File: src/rtl/bchecc_seq_pkg.sv
// Shared types and constants for the BCH ECC engine job sequencer:
// FSM state encoding, SFR map, access sizes and ECC_STAT bit positions.
package bchecc_seq_pkg;

   typedef enum logic [2:0] {
      IDLE,
      WCFG,
      WCTRL,
      WAIT,
      POLL,
      CLRF,
      DONE
   } state_t;

   localparam logic [3:0] ADDR_CTRL = 4'h0;
   localparam logic [3:0] ADDR_CFG  = 4'h4;
   localparam logic [3:0] ADDR_STAT = 4'h8;

   localparam logic [1:0] SZ_BYTE = 2'b00;
   localparam logic [1:0] SZ_HALF = 2'b01;
   localparam logic [1:0] SZ_WORD = 2'b10;

   localparam int BUSY  = 0;
   localparam int ERR   = 1;
   localparam int FAIL  = 2;
   localparam int BLOCK = 3;

endpackage

File: src/rtl/bchecc_seq_if.sv
// Job handshake and SFR bus of the BCH ECC sequencer.
// master = sequencer side, slave = job requester plus SFR responder.
interface bchecc_seq_if;

   logic        job_start_i;
   logic [3:0]  job_ctrl_i;
   logic [9:0]  job_cfg_i;
   logic        clr_fail_i;
   logic        job_ready_o;
   logic        job_done_o;
   logic [7:0]  job_stat_o;
   logic        job_timeout_o;

   logic        sfr_en_o;
   logic        sfr_rd_o;
   logic        sfr_wr_o;
   logic [1:0]  sfr_size_o;
   logic [3:0]  sfr_addr_o;
   logic [31:0] sfr_wdata_o;
   logic [31:0] sfr_rdata_i;

   modport master (
      input  job_start_i, job_ctrl_i, job_cfg_i, clr_fail_i, sfr_rdata_i,
      output job_ready_o, job_done_o, job_stat_o, job_timeout_o,
      output sfr_en_o, sfr_rd_o, sfr_wr_o, sfr_size_o, sfr_addr_o, sfr_wdata_o
   );

   modport slave (
      output job_start_i, job_ctrl_i, job_cfg_i, clr_fail_i, sfr_rdata_i,
      input  job_ready_o, job_done_o, job_stat_o, job_timeout_o,
      input  sfr_en_o, sfr_rd_o, sfr_wr_o, sfr_size_o, sfr_addr_o, sfr_wdata_o
   );

endinterface

File: src/rtl/bchecc_seq.sv
// BCH ECC job sequencer: writes ECC_CFG/ECC_CTRL, waits, polls ECC_STAT until not busy.
// Define BCHECC_SEQ_TIMEOUT_EN to bound polling at POLL_LIMIT reads.
//
// state | meaning
// IDLE  | ready for a job or a fail-clear request
// WCFG  | write job cfg to ECC_CFG (half-word)
// WCTRL | write job ctrl to ECC_CTRL (byte), load start wait
// WAIT  | START_WAIT idle cycles before the first poll
// POLL  | read ECC_STAT every cycle until busy clears (or limit)
// CLRF  | byte write of zero to ECC_STAT clearing the sticky fail
// DONE  | one-cycle job_done pulse
module bchecc_seq
   import bchecc_seq_pkg::*;
#(
   parameter int START_WAIT = 2,
   parameter int POLL_LIMIT = 1024
) (
   input logic          clk,
   input logic          rst,
   bchecc_seq_if.master bus
);

   if (START_WAIT < 1 || START_WAIT > 15) begin : g_bad_start_wait
      $error("bchecc_seq: START_WAIT must be 1..15");
   end
   if (POLL_LIMIT < 1 || POLL_LIMIT > 65535) begin : g_bad_poll_limit
      $error("bchecc_seq: POLL_LIMIT must be 1..65535");
   end

   localparam logic [15:0] WAIT_LOAD = 16'(START_WAIT);

   state_t      state, state_nxt;
   logic [15:0] cnt, cnt_nxt;
   logic [3:0]  ctrl_q;
   logic [9:0]  cfg_q;
   logic [7:0]  stat_q, stat_nxt;
   logic        timeout_nxt;
   logic        accept;
   logic        busy;
   logic [15:0] poll_load;
   logic        poll_limit_hit;

   logic        sfr_en, sfr_rd, sfr_wr;
   logic [1:0]  sfr_size;
   logic [3:0]  sfr_addr;
   logic [31:0] sfr_wdata;

   assign accept = (state == IDLE) && bus.job_start_i && !bus.clr_fail_i;
   assign busy   = bus.sfr_rdata_i[BUSY];

`ifdef BCHECC_SEQ_TIMEOUT_EN
   logic timeout_q;
   assign poll_load      = 16'(POLL_LIMIT);
   assign poll_limit_hit = (cnt == 16'd1);
`else
   assign poll_load      = '0;
   assign poll_limit_hit = 1'b0;
`endif

   always_ff @(posedge clk) begin
      if (rst) begin
         state  <= IDLE;
         cnt    <= '0;
         ctrl_q <= '0;
         cfg_q  <= '0;
         stat_q <= '0;
      end else begin
         state  <= state_nxt;
         cnt    <= cnt_nxt;
         stat_q <= stat_nxt;
         if (accept) begin
            ctrl_q <= bus.job_ctrl_i;
            cfg_q  <= bus.job_cfg_i;
         end
      end
   end

`ifdef BCHECC_SEQ_TIMEOUT_EN
   always_ff @(posedge clk) begin
      if (rst) timeout_q <= 1'b0;
      else     timeout_q <= timeout_nxt;
   end
   assign bus.job_timeout_o = timeout_q;
`else
   assign bus.job_timeout_o = 1'b0;
`endif

   always_comb begin
      state_nxt = state;
      cnt_nxt   = cnt;
      stat_nxt  = stat_q;
`ifdef BCHECC_SEQ_TIMEOUT_EN
      timeout_nxt = timeout_q;
`else
      timeout_nxt = 1'b0;
`endif
      case (state)
         IDLE: begin
            // a fail-clear request wins over a simultaneous start
            if (bus.clr_fail_i)       state_nxt = CLRF;
            else if (bus.job_start_i) state_nxt = WCFG;
         end
         WCFG:  state_nxt = WCTRL;
         WCTRL: begin
            state_nxt = WAIT;
            cnt_nxt   = WAIT_LOAD;
         end
         WAIT: begin
            if (cnt <= 16'd1) begin
               state_nxt = POLL;
               cnt_nxt   = poll_load;
            end else begin
               cnt_nxt = cnt - 16'd1;
            end
         end
         POLL: begin
            if (!busy || poll_limit_hit) begin
               state_nxt   = DONE;
               stat_nxt    = bus.sfr_rdata_i[7:0];
               timeout_nxt = busy;
               cnt_nxt     = '0;
            end else if (cnt != 16'd0) begin
               cnt_nxt = cnt - 16'd1;
            end
         end
         CLRF:    state_nxt = IDLE;
         DONE:    state_nxt = IDLE;
         default: state_nxt = IDLE;
      endcase
   end

   // SFR strobes depend only on registered state and captured job fields
   always_comb begin
      sfr_en    = 1'b0;
      sfr_rd    = 1'b0;
      sfr_wr    = 1'b0;
      sfr_size  = SZ_BYTE;
      sfr_addr  = ADDR_CTRL;
      sfr_wdata = '0;
      case (state)
         WCFG: begin
            sfr_en    = 1'b1;
            sfr_wr    = 1'b1;
            sfr_size  = SZ_HALF;
            sfr_addr  = ADDR_CFG;
            sfr_wdata = {22'b0, cfg_q};
         end
         WCTRL: begin
            sfr_en    = 1'b1;
            sfr_wr    = 1'b1;
            sfr_addr  = ADDR_CTRL;
            sfr_wdata = {28'b0, ctrl_q};
         end
         POLL: begin
            sfr_en   = 1'b1;
            sfr_rd   = 1'b1;
            sfr_addr = ADDR_STAT;
         end
         CLRF: begin
            sfr_en   = 1'b1;
            sfr_wr   = 1'b1;
            sfr_addr = ADDR_STAT;
         end
         default: ;
      endcase
   end

   assign bus.sfr_en_o    = sfr_en;
   assign bus.sfr_rd_o    = sfr_rd;
   assign bus.sfr_wr_o    = sfr_wr;
   assign bus.sfr_size_o  = sfr_size;
   assign bus.sfr_addr_o  = sfr_addr;
   assign bus.sfr_wdata_o = sfr_wdata;

   assign bus.job_ready_o = (state == IDLE);
   assign bus.job_done_o  = (state == DONE);
   assign bus.job_stat_o  = stat_q;

endmodule

File: src/flat_wrapper.sv
// flat-port wrapper written by rule: the top's interface ports become plain ports
module bchecc_seq_flat import bchecc_seq_pkg::*;
#(
   parameter int START_WAIT = 2,
   parameter int POLL_LIMIT = 1024
)
  (clk, rst, bus_job_start_i, bus_job_ctrl_i, bus_job_cfg_i, bus_clr_fail_i, bus_sfr_rdata_i, bus_job_ready_o, bus_job_done_o, bus_job_stat_o, bus_job_timeout_o, bus_sfr_en_o, bus_sfr_rd_o, bus_sfr_wr_o, bus_sfr_size_o, bus_sfr_addr_o, bus_sfr_wdata_o);
  bchecc_seq_if bus_i ();
  input logic clk;
  input logic rst;
  input wire logic [$bits(bus_i.job_start_i)-1:0] bus_job_start_i;
  input wire logic [$bits(bus_i.job_ctrl_i)-1:0] bus_job_ctrl_i;
  input wire logic [$bits(bus_i.job_cfg_i)-1:0] bus_job_cfg_i;
  input wire logic [$bits(bus_i.clr_fail_i)-1:0] bus_clr_fail_i;
  input wire logic [$bits(bus_i.sfr_rdata_i)-1:0] bus_sfr_rdata_i;
  output wire logic [$bits(bus_i.job_ready_o)-1:0] bus_job_ready_o;
  output wire logic [$bits(bus_i.job_done_o)-1:0] bus_job_done_o;
  output wire logic [$bits(bus_i.job_stat_o)-1:0] bus_job_stat_o;
  output wire logic [$bits(bus_i.job_timeout_o)-1:0] bus_job_timeout_o;
  output wire logic [$bits(bus_i.sfr_en_o)-1:0] bus_sfr_en_o;
  output wire logic [$bits(bus_i.sfr_rd_o)-1:0] bus_sfr_rd_o;
  output wire logic [$bits(bus_i.sfr_wr_o)-1:0] bus_sfr_wr_o;
  output wire logic [$bits(bus_i.sfr_size_o)-1:0] bus_sfr_size_o;
  output wire logic [$bits(bus_i.sfr_addr_o)-1:0] bus_sfr_addr_o;
  output wire logic [$bits(bus_i.sfr_wdata_o)-1:0] bus_sfr_wdata_o;
  assign bus_i.job_start_i = bus_job_start_i;
  assign bus_i.job_ctrl_i = bus_job_ctrl_i;
  assign bus_i.job_cfg_i = bus_job_cfg_i;
  assign bus_i.clr_fail_i = bus_clr_fail_i;
  assign bus_i.sfr_rdata_i = bus_sfr_rdata_i;
  assign bus_job_ready_o = bus_i.job_ready_o;
  assign bus_job_done_o = bus_i.job_done_o;
  assign bus_job_stat_o = bus_i.job_stat_o;
  assign bus_job_timeout_o = bus_i.job_timeout_o;
  assign bus_sfr_en_o = bus_i.sfr_en_o;
  assign bus_sfr_rd_o = bus_i.sfr_rd_o;
  assign bus_sfr_wr_o = bus_i.sfr_wr_o;
  assign bus_sfr_size_o = bus_i.sfr_size_o;
  assign bus_sfr_addr_o = bus_i.sfr_addr_o;
  assign bus_sfr_wdata_o = bus_i.sfr_wdata_o;
  bchecc_seq #(.START_WAIT(START_WAIT), .POLL_LIMIT(POLL_LIMIT)) u_core (.clk(clk), .rst(rst), .bus(bus_i));
endmodule
File: config.mk
export PLATFORM = asap7
export DESIGN_NAME = bchecc_seq_flat
export DESIGN_NICKNAME = d
export VERILOG_FILES = /design/src/rtl/bchecc_seq_pkg.sv /design/src/rtl/bchecc_seq_if.sv /design/src/rtl/bchecc_seq.sv /design/src/flat_wrapper.sv
export SDC_FILE = /design/constraint.sdc
export NUM_CORES = 1
export LEC_CHECK = 0
export BUFFER_PORTS_ARGS = -buffer_cell BUFx2_ASAP7_75t_R
export CAP_MARGIN = 5
export CORE_MARGIN = 2
export CORE_UTILIZATION = 51
export CORNER = BC
export DETAILED_ROUTE_END_ITERATION = 10
export PLACE_DENSITY = 0.82
export SLEW_MARGIN = 20
export SYNTH_ARGS = -nofsm -noshare
export SYNTH_HDL_FRONTEND = slang
export SYNTH_SLANG_ARGS = --single-unit
File: constraint.sdc
# times in ps, capacitances in fF
create_clock -name clk -period 200 [get_ports clk]
set_input_delay 20 -clock clk [delete_from_list [all_inputs] [get_ports clk]]
set_output_delay 20 -clock clk [all_outputs]
set_load 1 [all_outputs]
File: asap7_excerpts/config.mk
# Excerpt of asap7/config.mk
# The design's config.mk overrides what is set with ?=.
export DONT_USE_CELLS          = *x1p*_ASAP7* *xp*_ASAP7*
export DONT_USE_CELLS          += SDF* ICG*
export IO_PLACER_H             ?= M4
export IO_PLACER_V             ?= M5
export MIN_ROUTING_LAYER       ?= M2
export MIN_CLK_ROUTING_LAYER   ?= M4
export MAX_ROUTING_LAYER       ?= M7
File: asap7_excerpts/tech.lef
# Excerpt of asap7/lef/asap7_tech_1x_201209.lef
LAYER M1
  TYPE ROUTING ;
  DIRECTION VERTICAL ;
  PITCH 0.036 ;
  WIDTH 0.018 ;
END M1
LAYER M2
  TYPE ROUTING ;
  DIRECTION HORIZONTAL ;
  WIDTH 0.018 ;
  PITCH 0.045 0.036 ;
END M2
LAYER M3
  TYPE ROUTING ;
  DIRECTION VERTICAL ;
  PITCH 0.036 ;
  WIDTH 0.018 ;
END M3
LAYER M4
  TYPE ROUTING ;
  DIRECTION HORIZONTAL ;
  PITCH 0.048 ;
  WIDTH 0.024 ;
END M4
LAYER M5
  TYPE ROUTING ;
  DIRECTION VERTICAL ;
  PITCH 0.048 ;
  WIDTH 0.024 ;
END M5
LAYER M6
  TYPE ROUTING ;
  DIRECTION HORIZONTAL ;
  PITCH 0.064 ;
  WIDTH 0.032 ;
END M6
LAYER M7
  TYPE ROUTING ;
  DIRECTION VERTICAL ;
  PITCH 0.064 ;
  WIDTH 0.032 ;
  TYPE ROUTING ;
  DIRECTION VERTICAL ;
END M7
# Excerpt of asap7/lef/asap7sc7p5t_28_R_1x_220121a.lef
SITE asap7sc7p5t
  CLASS CORE ;
  SIZE 0.054 BY 0.270 ;
END asap7sc7p5t
File: asap7_excerpts/setRC.tcl
# Excerpt of asap7/setRC.tcl
# Resistance in kohm and capacitance in fF, per um of wire. Final timing uses extracted values instead.
set_layer_rc -layer M2 -resistance 4.62311E-02 -capacitance 1.84542E-01
set_layer_rc -layer M3 -resistance 3.63251E-02 -capacitance 1.53955E-01
set_layer_rc -layer M4 -resistance 2.03083E-02 -capacitance 1.89434E-01
set_layer_rc -layer M5 -resistance 1.93005E-02 -capacitance 1.71593E-01
set_layer_rc -layer M6 -resistance 1.18619E-02 -capacitance 1.76146E-01
set_layer_rc -layer M7 -resistance 1.25311E-02 -capacitance 1.47030E-01
set_wire_rc -signal -resistance 3.23151E-02 -capacitance 1.73323E-01
set_wire_rc -clock -resistance 5.13971E-02 -capacitance 1.44549E-01
File: asap7_excerpts/cells.lib
/* Parts of the Liberty data used for synthesis and timing (excerpt, values as in the source). It
   holds, for a selection of cell families, the type with the most total area after synthesis (run
   1). It also covers part of the worst setup path after layout (run 1). Some of that path's arcs
   have their delay table, with only the index points near the path's slews and loads. Further
   tables are examples, with their first few index points only. All files have the units and
   conditions of the first. Everything else is left out. */
/* asap7/lib/NLDM/asap7sc7p5t_INVBUF_RVT_FF_nldm_220122.lib.gz */
library (asap7sc7p5t_INVBUF_RVT_FF_nldm_211120) {
  delay_model : table_lookup;
  capacitive_load_unit (1,ff);
  leakage_power_unit : "1pW";
  time_unit : "1ps";
  voltage_unit : "1V";
  nom_temperature : 0;
  nom_voltage : 0.77;
  operating_conditions (PVT_0P77V_0C) {
    process : 1;
    temperature : 0;
    voltage : 0.77;
  }
  lu_table_template (delay_template_7x7_x1) {
    variable_1 : input_net_transition;
    variable_2 : total_output_net_capacitance;
  }
  cell (BUFx3_ASAP7_75t_R) {
    area : 0.08748;
    pin (Y) {
      direction : output;
      function : "A";
      timing () {
        related_pin : "A";
        timing_sense : positive_unate;
        timing_type : combinational;
        cell_rise (delay_template_7x7_x1) {
          index_1 ("10, 20");
          index_2 ("1.44, 2.88");
          values ( \
            "13.1278, 14.7776", \
            "15.8255, 17.495" \
          );
        }
        cell_fall (delay_template_7x7_x1) {
          index_1 ("10, 20");
          index_2 ("1.44, 2.88, 5.76");
          values ( \
            "13.7892, 15.4008, 18.1104", \
            "16.8735, 18.4813, 21.196" \
          );
        }
      }
    }
    pin (A) {
      direction : input;
      capacitance : 0.693513;
    }
  }
  cell (INVx1_ASAP7_75t_R) {
    area : 0.04374;
    pin (Y) {
      direction : output;
      function : "!A";
      timing () {
        related_pin : "A";
        timing_sense : negative_unate;
        timing_type : combinational;
        cell_fall (delay_template_7x7_x1) {
          index_1 ("20, 40, 80");
          index_2 ("0.72, 1.44");
          values ( \
            "7.4414, 10.1602", \
            "9.35102, 13.0167", \
            "11.6061, 16.525" \
          );
        }
      }
    }
    pin (A) {
      direction : input;
      capacitance : 0.683716;
    }
  }
}
/* asap7/lib/NLDM/asap7sc7p5t_OA_RVT_FF_nldm_211120.lib.gz */
library (asap7sc7p5t_OA_RVT_FF_nldm_211120) {
  cell (OA211x2_ASAP7_75t_R) {
    area : 0.11664;
    leakage_power () {
      value : 109.87;
    }
    pin (Y) {
      direction : output;
      function : "(A1 * B * C) + (A2 * B * C)";
    }
    pin (A1) {
      direction : input;
      capacitance : 0.541166;
    }
    pin (A2) {
      direction : input;
      capacitance : 0.570419;
    }
    pin (B) {
      direction : input;
      capacitance : 0.437017;
    }
    pin (C) {
      direction : input;
      capacitance : 0.447261;
    }
  }
}
/* asap7/lib/NLDM/asap7sc7p5t_SIMPLE_RVT_FF_nldm_211120.lib.gz */
library (asap7sc7p5t_SIMPLE_RVT_FF_nldm_250407) {
  lu_table_template (delay_template_7x7) {
    variable_1 : input_net_transition;
    variable_2 : total_output_net_capacitance;
  }
  cell (NAND2x1_ASAP7_75t_R) {
    area : 0.08748;
    cell_leakage_power : 73.0228;
    leakage_power () {
      value : 73.0228;
    }
    pin (Y) {
      direction : output;
      function : "(!A) + (!B)";
    }
    pin (A) {
      direction : input;
      capacitance : 1.07898;
    }
    pin (B) {
      direction : input;
      capacitance : 1.08055;
    }
  }
  cell (NOR2x1_ASAP7_75t_R) {
    area : 0.08748;
    pin (Y) {
      direction : output;
      function : "(!A * !B)";
      timing () {
        related_pin : "B";
        timing_sense : negative_unate;
        timing_type : combinational;
        cell_rise (delay_template_7x7) {
          index_1 ("10, 20, 40");
          index_2 ("0.72, 1.44, 2.88");
          values ( \
            "7.35075, 9.4301, 13.2457", \
            "9.11875, 11.9025, 16.3684", \
            "11.4874, 15.1058, 20.9371" \
          );
        }
      }
    }
    pin (A) {
      direction : input;
      capacitance : 1.08944;
    }
    pin (B) {
      direction : input;
      capacitance : 1.10419;
    }
  }
  cell (OR3x2_ASAP7_75t_R) {
    area : 0.10206;
    pin (Y) {
      direction : output;
      function : "(A) + (B) + (C)";
      timing () {
        related_pin : "B";
        timing_sense : positive_unate;
        timing_type : combinational;
        cell_fall (delay_template_7x7) {
          index_1 ("5, 10");
          index_2 ("5.76, 11.52");
          values ( \
            "31.5432, 39.4717", \
            "32.607, 40.5387" \
          );
        }
      }
    }
    pin (A) {
      direction : input;
      capacitance : 0.654571;
    }
    pin (B) {
      direction : input;
      capacitance : 0.613134;
    }
    pin (C) {
      direction : input;
      capacitance : 0.643408;
    }
  }
}
/* asap7/lib/NLDM/asap7sc7p5t_SEQ_RVT_FF_nldm_220123.lib */
library (asap7sc7p5t_SEQ_RVT_FF_nldm_220123) {
  lu_table_template (delay_template_7x7) {
    variable_1 : input_net_transition;
    variable_2 : total_output_net_capacitance;
  }
  power_lut_template (passive_power_template_7x1) {
    variable_1 : input_transition_time;
  }
  cell (DFFHQNx1_ASAP7_75t_R) {
    area : 0.2916;
    leakage_power () {
      value : 150.698;
    }
    pin (QN) {
      direction : output;
      function : "IQN";
      timing () {
        related_pin : "CLK";
        timing_sense : non_unate;
        timing_type : rising_edge;
        cell_rise (delay_template_7x7) {
          index_1 ("20, 40, 80");
          index_2 ("1.44, 2.88");
          values ( \
            "41.225, 46.6707", \
            "44.9369, 50.3807", \
            "49.7606, 55.2055" \
          );
        }
      }
    }
    pin (CLK) {
      direction : input;
      capacitance : 0.52201;
      internal_power () {
        when : "(!D * !QN)";
        fall_power (passive_power_template_7x1) {
          index_1 ("5, 10, 20");
          values ( \
            "0.729938, 0.724046, 0.718802" \
          );
        }
      }
    }
    pin (D) {
      direction : input;
      capacitance : 0.62135;
    }
    ff (IQN,IQNN) {
      clocked_on : "CLK";
      next_state : "!D";
    }
  }
}
The excerpt's cells in the synthesized netlist (run 1)
{"cell": "DFFHQNx1", "count": 40, "area_um2": 11.664}
{"cell": "OA211x2", "count": 26, "area_um2": 3.033}
{"cell": "NAND2x1", "count": 33, "area_um2": 2.887}
{"cell": "INVx1", "count": 23, "area_um2": 1.006}
{"cell": "NOR2x1", "count": 8, "area_um2": 0.700}
{"cell": "BUFx3", "count": 5, "area_um2": 0.437}
{"cell": "OR3x2", "count": 1, "area_um2": 0.102}
{"cell": "other types (27)", "count": 140, "area_um2": 14.245}
{"cell": "all cells", "count": 276, "area_um2": 34.073}

Worst setup path after layout (run 1), arc by arc
Loads are pin plus wire capacitance. Wire resistance can move a delay away from a plain table lookup.
{"block": "layout_launch", "path_type": "reg-to-output", "launch_clock_arrival_ps": 39.8}
{"cell": "DFFHQNx1", "pins": "CLK to QN", "edges": "rise to rise", "input_wire_delay_ps": 0.0, "input_transition_ps": 27.8, "fanout": 3, "output_load_fF": 2.48, "arc_delay_ps": 46.5}
{"cell": "INVx1", "pins": "A to Y", "edges": "rise to fall", "input_wire_delay_ps": 0.2, "input_transition_ps": 23.8, "fanout": 2, "output_load_fF": 1.43, "arc_delay_ps": 10.6}
{"cell": "BUFx3", "pins": "A to Y", "edges": "fall to fall", "input_wire_delay_ps": 0.1, "input_transition_ps": 12.9, "fanout": 3, "output_load_fF": 2.50, "arc_delay_ps": 15.7}
{"cell": "OR3x2", "pins": "B to Y", "edges": "fall to fall", "input_wire_delay_ps": 0.4, "input_transition_ps": 7.9, "fanout": 8, "output_load_fF": 10.01, "arc_delay_ps": 36.9}
{"cell": "NOR2x1", "pins": "B to Y", "edges": "fall to rise", "input_wire_delay_ps": 2.3, "input_transition_ps": 35.0, "fanout": 1, "output_load_fF": 0.90, "arc_delay_ps": 11.7}
{"cell": "BUFx3", "pins": "A to Y", "edges": "rise to rise", "input_wire_delay_ps": 0.1, "input_transition_ps": 14.9, "fanout": 1, "output_load_fF": 1.85, "arc_delay_ps": 14.8}
{"block": "layout_capture", "t_arrival_ps": 179.5, "required_time_ps": 180.0, "path_slack_ps": 0.5}

==> run summary, run 1 <==
P_leak = 28.9 nW
Final worst path period need = 199 ps
Total Power = 2.05 mW
# diodes = 0
DR pass1 iterations = 3
DP Area = 39.0 µm²
Synthesized cell area = 34.1 µm²
Max-Cap Viols = 0
Worst EP required = 180 ps
Filler cells = 295
Finished Cell Area = 42.9 µm²
Netlist cell types = 34
Core area = 63.4 µm²
Clk sinks = 40
Die area = 148 µm²
Post-route ant nets = 0
Worst slew pin tran = 89.5 ps
Synthesized area per cell = 0.123 µm²
Starting density of the core = 0.537
Finish-stage setup viols = 0
Critical Path Start = u_core.state[2]
Setup crit end kind = output port
CP max stage cell = DFFHQNx1
DRC viols = 0
Sequential fraction of the synthesis area = 0.342
Hold Crit Class = in -> reg
Slew Limit Fails = 0
Later-pin clock latency in the skew report = 40 ps
CTS tree = built
Reg2Reg Launch Point = u_core.state[1]
H-tree depth = 2
DIE WIDTH = 12.2 µm
Ports = 102
Post-DR vias/cell = 6.29
Worst slew margin = 0.720
Hold slack = 1.43 ps
Mapped Cells = 276
Mean routed wirelength per cell = 1.78 µm
CP endpoint = bus_sfr_wdata_o[8]
GP Congestion = 0.533
NumNets Final = 422
Arrival @ worst endpoint = 179 ps
HPWL Detailed = 555 µm
Nature of the critical path startpoint = flip-flop
Critical Path, Cell by Cell = INVx1, BUFx3, OR3x2, NOR2x1, BUFx3
Synth warnings = 1
Area added between synthesis and finish = 25.8%
Peak supply drop = 0.00983 V
Yosys reg bits = 40
Final Cycle Share = 0.997
Worst Hold Depth = 3
Wirelength, routed = 768 µm
WL M3 = 351 µm
RSZ-0062 raised after global routing = true
Worst reg2reg endpoint = u_core.cnt[6]
Largest stage delay on the critical path = 47 ps
Crit Path Category = reg -> out
Clock Pin Slew Worst Setup and Hold Paths = 30 ps
Share of cells above drive strength 1 = 0.523
Vias in the first global route = 2534
Power Density = 47900 nW/µm²
Register-to-register setup slack = 3 ps
Total grt overflow = 0
Wl on M2 = 256 µm
Run status = complete, no violations
Final Skew = 3.83 ps
Largest net degree at the start of global routing = 29
DR vias = 2711
Global-route wire length before repair = 1190 µm
CTS Buf Count = 5
M4 Routed Length = 97 µm
CP Max Fanout = 8
Worst r2r path cells = 7
CTS Buffer Depth = 2
Iteration-0 DRC Markers = 71
Clock Tree Root = BUFx2
Max Freq = 5.01 GHz
Rows = 29
Total track usage = 0.0606
Die Ht = 12.2 µm
CP most frequent cell = BUFx3
PortBufs = 50
Final hold vios = 0
[final cells by class]
cell class              instances  area, µm²  area share
repair buffers                107       8.70       0.203
clock buffers                   6      0.481      0.0112
clock inverters                 2      0.175     0.00408
inverters                      24       1.11      0.0259
tie cells                      27       1.18      0.0276
multi-input cells             167       17.8       0.416
flip-flops and latches         40       11.7       0.272
well taps                      58       1.69      0.0395
[cells in the final DEF (no fill, tap or decap), drive strengths merged, types with 2 or more instances in the layout]
| master | count |
|---|---|
| OR4 | 3 |
| NAND2 | 34 |
| AO21 | 3 |
| OAI21 | 4 |
| AND3 | 15 |
| AND4 | 9 |
| OR3 | 7 |
| INV | 26 |
| AOI21 | 6 |
| OA21 | 16 |
| NOR2 | 8 |
| AO32 | 2 |
| TIELO | 27 |
| AND2 | 16 |
| OAI22 | 4 |
| DFFHQN | 40 |
| OR2 | 4 |
| BUF | 113 |
| OA211 | 26 |
| OA31 | 4 |
[cells in the mapped netlist]
cell      count  area [µm²]
INVx1        23        1.01
BUFx6f        5       0.729
TIELOx1       1      0.0437
OA31x2        4       0.875
AND2x2       16        1.40
AOI21x1       6       0.700
NOR2x1        8       0.700
AND5x2        1       0.292
NAND2x1      33        2.89
AO21x1        3       0.262
AND3x1       14        1.22
NAND2x2       1       0.146
OR3x1         6       0.525
OAI22x1       4       0.583
AOI221x1      1       0.204
AO32x1        1       0.117
BUFx2        35        2.55
OR2x2         4       0.350
BUFx3         5       0.437
OA211x2      26        3.03
AND3x2        1       0.102
INVx2         1      0.0583
AND4x1        9       0.919
OA21x2       15        1.53
XNOR2x2       1       0.160
OR4x2         1       0.117
OAI21x1       4       0.467
AO31x2        1       0.233
OR3x2         1       0.102
AO221x1       1       0.146
AO32x2        1       0.131
DFFHQNx1     40        11.7
OR4x1         2       0.204
AOI211x1      1       0.175
[layer usage]
layer	part of all wire	track usage	vias up
M7	0	0	-
M2	0.33	0.121	1374
M5	0.082	0.0346	0
M6	0	0	0
M1	-	-	1085
M3	0.46	0.117	199
M4	0.13	0.0244	53
[cell families after synthesis]
group,count (synthesis),share of synthesized area
AND/OR/NAND/NOR,97,0.263
buffers and inverters,69,0.140
AO/OA/AOI/OAI,68,0.248
flip-flops,40,0.342
XOR/XNOR,1,0.00471
other,1,0.00128
[state kept, by name, summed over array words and instances (netlist names)]
signal                 count
u_core.cfg_q              10
u_core.bus.job_stat_o      7
u_core.cnt                16
u_core.state               3
u_core.ctrl_q              4
[per-stage QoR]
stage / setup slack (ps) / TNS (ps) / instances / utilization
after global placement: 4.83 / 0 / 388 / 0.614
after global routing: -6.14 / -36.5 / 431 / 0.676
after floorplan: 4.13 / 0 / 302 / -
after CTS: 0.511 / 0 / 426 / 0.665
final: 0.544 / 0 / 431 / 0.676
after detailed placement: 4.59 / 0 / 388 / 0.614
[report_power, final]
group | total, mW | switching [mW] | leakage, nW | internal (mW)
clock | 0.162 | 0.109 | 0.435 | 0.0534
sequential | 0.563 | 0.0778 | 6.58 | 0.485
combinational | 1.33 | 0.628 | 21.9 | 0.698
[timing repair]
| item | in CTS | in global routing |
|---|---|---|
| setup endpoints to repair | 16 | 17 |
| hold endpoints to repair | 24 | 0 |
| gates cloned | 1 | 2 |
| resized for setup | 9 | 13 |
| setup buffers | 8 | 3 |
| hold buffers | 22 | 0 |
| pin swaps | 4 | 4 |
[worst min path at each step]
| stage | to | from | slack (ps) |
|---|---|---|---|
| finish | u_core.state[0] | rst | 1 |
| global route | u_core.state[0] | rst | 1 |
| CTS | u_core.state[0] | rst | 0.04 |
| detailed placement | u_core.state[0] | rst | 35 |
| global placement | u_core.state[0] | rst | 34 |
| floorplan | u_core.state[0] | rst | 15 |
[worst max-delay path, delay by kind of cell, from the launching register on]
family	cells	cell delay, ps
buffers and inverters	3	41
flip-flops	1	47
AND/OR/NAND/NOR	2	49
Note: power is estimated with default switching activity, not from simulation.
==> run 2, diff against run 1 <==
Settings changed: CORE_ASPECT_RATIO from default to 0.5.
==> run 2 against run 1 <==
Compared with the run above:
- fmax up 1.9%
- combinational power about the same
- total power up 6.8%
- count of clock-buffer cells in the layout up 2
- register-to-register slack about the same
- critical path type unchanged
==> run summary, run 2 (synthesis gave the netlist of run 1 again) <==
Run status = complete, no violations (unchanged)
CTS tree = built (unchanged)
PortBufs = 50 (unchanged)
Multi-input gate area = 17.9 µm² (was 17.8 µm²)
Starting density of the core = 0.549 (was 0.537)
Wirelength, routed = 761 µm (was 768 µm)
DR vias = 2708 (was 2711)
Largest net degree at the start of global routing = 29 (unchanged)
CTS Buf Count = 5 (unchanged)
GP Congestion = 0.548 (was 0.533)
Power Density = 51400 nW/µm² (was 47900 nW/µm²)
Arrival @ worst endpoint = 176 ps (was 179 ps)
Worst slew pin tran = 87.5 ps (was 89.5 ps)
Setup crit end kind = output port (unchanged)
Peak supply drop = 0.0184 V (was 0.00983 V)
Global-route wire length before repair = 1190 µm (about the same)
Crit Path Category = reg -> out (unchanged)
Vias in the first global route = 2512 (was 2534)
Finish-stage setup viols = 0 (unchanged)
Most common cell after layout, fill and taps aside = BUFx2 (unchanged)
Hold Crit Class = in -> reg (unchanged)
Worst slew margin = 0.727 (was 0.720)
Hold wc startpoint = rst (unchanged)
WP buf/inv = 2 (was 3)
NumNets Final = 415 (was 422)
Storage element area = 11.7 µm² (about the same)
Placement Setup Slack = 2.66 ps (was 4.59 ps)
DRC viols = 0 (unchanged)
CP endpoint = bus_sfr_wdata_o[8] (unchanged)
Setup TNS = 0 ps (unchanged)
Critical Path, Cell by Cell = INVx4, OR3x2, NOR2x1, BUFx2 (was INVx1, BUFx3, OR3x2, NOR2x1, BUFx3)
Critical Path Stages = 4 (was 5)
HPWL Detailed = 572 µm (was 555 µm)
Clock Pin Slew Worst Setup and Hold Paths = 21 ps (was 30 ps)
Layout Cells excl Fill = 406 (was 431)
Share of cells above drive strength 1 = 0.522 (was 0.523)
Post-DR vias/cell = 6.67 (was 6.29)
Filler cells = 297 (was 295)
DIE WIDTH = 15.6 µm (was 12.2 µm)
Die area = 152 µm² (was 148 µm²)
Worst setup slack after layout = 4.25 ps (was 0.544 ps)
Final hold vios = 0 (unchanged)
Rows = 20 (was 29)
# diodes = 0 (unchanged)
Die Ht = 9.78 µm (was 12.2 µm)
Slew Limit Fails = 0 (unchanged)
Total track usage = 0.0586 (was 0.0606)
Total grt overflow = 0 (unchanged)
Largest Register = u_core.cnt (unchanged)
Worst r2r path cells = 6 (was 7)
Clk sinks = 40 (unchanged)
Later-pin clock latency in the skew report = 44 ps (was 40 ps)
Max Freq = 5.11 GHz (was 5.01 GHz)
Worst EP required = 180 ps (about the same)
DP Cell Count = 368 (was 388)
DR pass1 iterations = 4 (was 3)
DP Area = 38.3 µm² (was 39.0 µm²)
Core area = 62.1 µm² (was 63.4 µm²)
Largest register FFs = 16 (unchanged)
Max-Cap Viols = 0 (unchanged)
CP Max Fanout = 8 (unchanged)
Finished Cell Area = 42.6 µm² (was 42.9 µm²)
Critical Path Start = u_core.state[1] (was u_core.state[2])
Final Skew = 3.63 ps (was 3.83 ps)
H-tree depth = 2 (unchanged)
Final Cycle Share = 0.979 (was 0.997)
Nature of the critical path startpoint = flip-flop (unchanged)
Largest stage delay on the critical path = 55 ps (was 47 ps)
Most frequent cells in the layout = BUFx2, DFFHQNx1, NAND2x1 (was BUFx2, DFFHQNx1, BUFx3)
Final worst path period need = 196 ps (was 199 ps)
Worst reg2reg endpoint = u_core.cnt[10] (was u_core.cnt[6])
Reg2Reg Launch Point = u_core.state[1] (unchanged)
Register-to-register setup slack = 5 ps (was 3 ps)
Ports = 102 (unchanged)
Area added between synthesis and finish = 25.0% (was 25.8%)
Clock Tree Root = BUFx4 (was BUFx2)
CTS Buffer Depth = 2 (unchanged)
CP delay by family, top = flip-flops (was simple AND/OR/NAND/NOR gates)
CP max stage cell = DFFHQNx2 (was DFFHQNx1)
Iteration-0 DRC Markers = 56 (was 71)
Mean routed wirelength per cell = 1.87 µm (was 1.78 µm)
Post-route ant nets = 0 (unchanged)
P_leak = 29.1 nW (was 28.9 nW)
## run 2: stage by stage
stage	util	power, mW	hold slack, ps
3_3_place_gp	0.616	1.77	35.4
3_5_place_dp	0.616	1.79	35.9
4_1_cts	0.677	2.15	0.570
6_report	0.686	2.19	0.575
5_1_grt	0.686	2.26	0.765
2_1_floorplan	-	1.61	15.3
## run 2: routing by layer
layer  GRT usage  routed length [µm]
M7             0                   0
M6             0                   0
M5        0.0223                  34
M4        0.0323                  84
M3         0.117                 369
M2         0.115                 273
## run 2: worst min path at each step
stage | endpoint | slack, ps | cells past startpoint
floorplan | u_core.state[0] | 15 | 1
global placement | u_core.state[0] | 35 | 2
detailed placement | u_core.state[0] | 36 | 2
CTS | u_core.cnt[6] | 0.6 | 3
global route | u_core.cnt[6] | 0.8 | 3
finish | u_core.cnt[6] | 0.6 | 3
## run 2: cell type report
class | count | area share
Clock buffer | 8 | 0.0352
Inverter | 24 | 0.0267
Multi-Input combinational cell | 166 | 0.420
Sequential cell | 40 | 0.274
Tap cell | 40 | 0.0274
Tie cell | 27 | 0.0277
Timing Repair Buffer | 101 | 0.189
## run 2: power by group
group | leakage, nW | switching, mW | internal, mW
clock | 1.38 | 0.110 | 0.204
sequential | 6.62 | 0.0837 | 0.487
combinational | 21.1 | 0.627 | 0.679
total | 29.1 | 0.821 | 1.37
## run 2: worst min-delay path: cells and delay by family
family                 cells  cell delay, ps
AOI/OAI and AO/OA          1              10
buffers and inverters      2              26
## run 2: repair_timing
action	4_1_cts	5_1_grt
pin swaps	1	3
gates resized for setup	11	7
endpoints found under the hold margin	24	0
setup endpoints to repair	14	15
setup buffers	3	5
hold buffers	23	0
==> run 3, diff against run 2 <==
Settings changed: ABC_AREA from default to 1.
==> run 3 against run 2 <==
Compared with the run above:
- die area grew 0.54%
- synthesized cell count grew 1.1%
- utilization grew 3.1 points
- via count shrank 6.3%
- non-clock buffer count grew 16
- routed wire length shrank 4.1%
- sequential share of layout area shrank 1.2 points
- combinational power grew 29%
- sequential cell count is the same
- fmax is essentially flat
- global-route usage is essentially flat
==> run summary, run 3 <==
Synth warnings = 1 (unchanged)
Final Skew = 2.38 ps (was 3.63 ps)
Core area = 62.1 µm² (unchanged)
Worst EP required = 180 ps (about the same)
Storage element area = 11.7 µm² (about the same)
Mapped Cells = 279 (was 276)
CTS Buf Count = 5 (unchanged)
Area added between synthesis and finish = 29.6% (was 25.0%)
Post-route ant nets = 0 (unchanged)
Synthesized area per cell = 0.123 µm² (about the same)
Filler cells = 253 (was 297)
Total track usage = 0.0584 (was 0.0586)
Multi-input gate area = 18.5 µm² (was 17.9 µm²)
M4 Routed Length = 65 µm (was 84 µm)
Hold Crit Class = in -> reg (unchanged)
Worst slew pin tran = 43.9 ps (was 87.5 ps)
Total grt overflow = 0 (unchanged)
Primary FF master, synth = DFFHQNx1 (unchanged)
Wirelength, routed = 730 µm (was 761 µm)
Finish-stage setup viols = 0 (unchanged)
Run status = complete, no violations (unchanged)
Iteration-0 DRC Markers = 50 (was 56)
HPWL Detailed = 575 µm (was 572 µm)
Post-synth top area cell = DFFHQNx1 (unchanged)
Register-to-register setup slack = 5 ps (about the same)
Netlist cell types = 25 (was 34)
Clk sinks = 40 (unchanged)
Sequential fraction of the synthesis area = 0.340 (was 0.342)
DRC viols = 0 (unchanged)
GP Congestion = 0.520 (was 0.548)
Synth top area share = 0.340 (was 0.342)
H-tree depth = 2 (unchanged)
CTS tree = built (unchanged)
Vias in the first global route = 2533 (was 2512)
Hold slack = 6.11 ps (was 0.575 ps)
RSZ-0062 raised after global routing = true
Layout Cells excl Fill = 430 (was 406)
Clock Tree Root = BUFx4 (unchanged)
DIE WIDTH = 15.6 µm (about the same)
NumNets Final = 440 (was 415)
Wl on M2 = 275 µm (was 273 µm)
Final hold vios = 0 (unchanged)
Largest net degree at the start of global routing = 29 (unchanged)
WL M3 = 345 µm (was 369 µm)
Worst slew margin = 0.863 (was 0.727)
Ports = 102 (unchanged)
Worst setup slack after layout = 4.44 ps (was 4.25 ps)
Post-DR vias/cell = 5.90 (was 6.67)
P_leak = 29.4 nW (was 29.1 nW)
Yosys reg bits = 40 (unchanged)
Largest register FFs = 16 (unchanged)
Max Freq = 5.11 GHz (about the same)
Max-Cap Viols = 0 (unchanged)
Most common cell after layout, fill and taps aside = BUFx2 (unchanged)
Global-route wire length before repair = 1190 µm (about the same)
Most frequent cells in the layout = BUFx2, NAND2x1, BUFx3 (was BUFx2, DFFHQNx1, NAND2x1)
Setup TNS = 0 ps (unchanged)
Crit Path Category = reg -> out (unchanged)
DP Cell Count = 386 (was 368)
Top post-synthesis cells by area = DFFHQNx1, NAND2x1, BUFx2 (was DFFHQNx1, OA211x2, NAND2x1)
Synthesized cell area = 34.4 µm² (was 34.1 µm²)
Share of cells above drive strength 1 = 0.462 (was 0.522)
Mean routed wirelength per cell = 1.70 µm (was 1.87 µm)
Peak supply drop = 0.0204 V (was 0.0184 V)
# diodes = 0 (unchanged)
CTS Buffer Depth = 2 (unchanged)
Setup crit end kind = output port (unchanged)
DR vias = 2537 (was 2708)
Rows = 20 (unchanged)
Power Density = 54000 nW/µm² (was 51400 nW/µm²)
Die area = 153 µm² (was 152 µm²)
Starting density of the core = 0.553 (was 0.549)
Total Power = 2.40 mW (was 2.19 mW)
Largest Register = u_core.cnt (unchanged)
Clock Pin Slew Worst Setup and Hold Paths = 18 ps (was 21 ps)
Top post-synthesis cells by count = NAND2x1, DFFHQNx1, BUFx2 (was DFFHQNx1, BUFx2, NAND2x1)
Slew Limit Fails = 0 (unchanged)
Later-pin clock latency in the skew report = 42 ps (was 44 ps)
Final worst path period need = 196 ps (about the same)
Arrival @ worst endpoint = 176 ps (about the same)
DR pass1 iterations = 2 (was 4)
Asr flop ratio synth = 0 (unchanged)
Die Ht = 9.80 µm (was 9.78 µm)
Nature of the critical path startpoint = flip-flop (unchanged)
Placement Setup Slack = 1.17 ps (was 2.66 ps)
Top-count cell post-synth = NAND2x1 (was DFFHQNx1)
PortBufs = 50 (unchanged)
CP Max Fanout = 5 (was 8)
Final Cycle Share = 0.978 (was 0.979)
[run 3: changes by cell type in the layout (fill, tap and decap cells not counted), sizes merged, moves of 12 or more]
| cell | previous run | this run |
|---|---|---|
| BUF | 109 | 122 |
| AOI21 | 6 | 18 |
| NOR2 | 8 | 29 |
| AND2 | 16 | 4 |
| OA21 | 15 | 0 |
| NAND2 | 34 | 51 |
[run 3: stage by stage]
stage / cell area, µm² / util
final: 44.5 / 0.717
after global routing: 44.5 / 0.717
after CTS: 43.1 / 0.695
after detailed placement: 40.3 / 0.650
after global placement: 40.3 / 0.650
after floorplan: 35.5 / -
[run 3: kinds of logic (layout without fill, tap and decap cells)]
| kind of cell | count (synthesis) | after routing | share of synthesized area |
|---|---|---|---|
| AOI/OAI and AO/OA | 59 | 59 | 0.202 |
| other | 1 | 27 | 0.00127 |
| buffers and inverters | 71 | 156 | 0.128 |
| and+or+nand+nor | 102 | 102 | 0.301 |
| DFF | 40 | 40 | 0.340 |
| xor gates and xnor gates | 6 | 6 | 0.0280 |
[run 3: cell type report]
cell class,count,share of cell area
multi-input combinational,167,0.417
sequential,40,0.262
tie,27,0.0265
timing repair buffer,117,0.220
tap,40,0.0262
clock buffer,5,0.0115
clock inverter,2,0.00327
inverter,32,0.0341
[run 3: repair_timing]
item	4_1_cts	5_1_grt
pin swaps	0	7
hold endpoints to repair	29	0
hold buffers	22	0
gates cloned	1	0
resized for setup	8	11
setup buffers	3	11
endpoints found under the setup margin	12	25
[run 3: critical path, cell delays in order, from the launching register on]
cell,delay (ps)
DFFHQNx1,44
BUFx3,19
AND3x4,23
INVx3,7
BUFx6f,15
OAI22x1,9
BUFx3,15
[run 3: final timing paths]
| kind | startpoint | to | cells after the start |
|---|---|---|---|
| setup reg to reg | u_core.cnt[2] | u_core.cnt[15] | 9 |
| setup / recovery | u_core.state[1] | bus_sfr_wdata_o[1] | 6 |
| hold reg to reg | u_core.cnt[11] | u_core.cnt[11] | 3 |
| hold / removal | rst | u_core.cnt[7] | 3 |
[run 3: layer usage]
layer,up-vias,GRT usage,part of all wire
M2,1289,0.119,0.38
M7,-,0,0
M1,1060,-,-
M4,48,0.0238,0.089
M5,0,0.0267,0.060
M3,140,0.115,0.47
M6,0,0,0
[run 3: power breakdown]
group | leakage [nW] | total, mW | internal (mW) | switching [mW]
logic | 22.4 | 1.69 | 0.784 | 0.901
clock network | 0.478 | 0.169 | 0.0655 | 0.103
registers | 6.58 | 0.549 | 0.470 | 0.0789
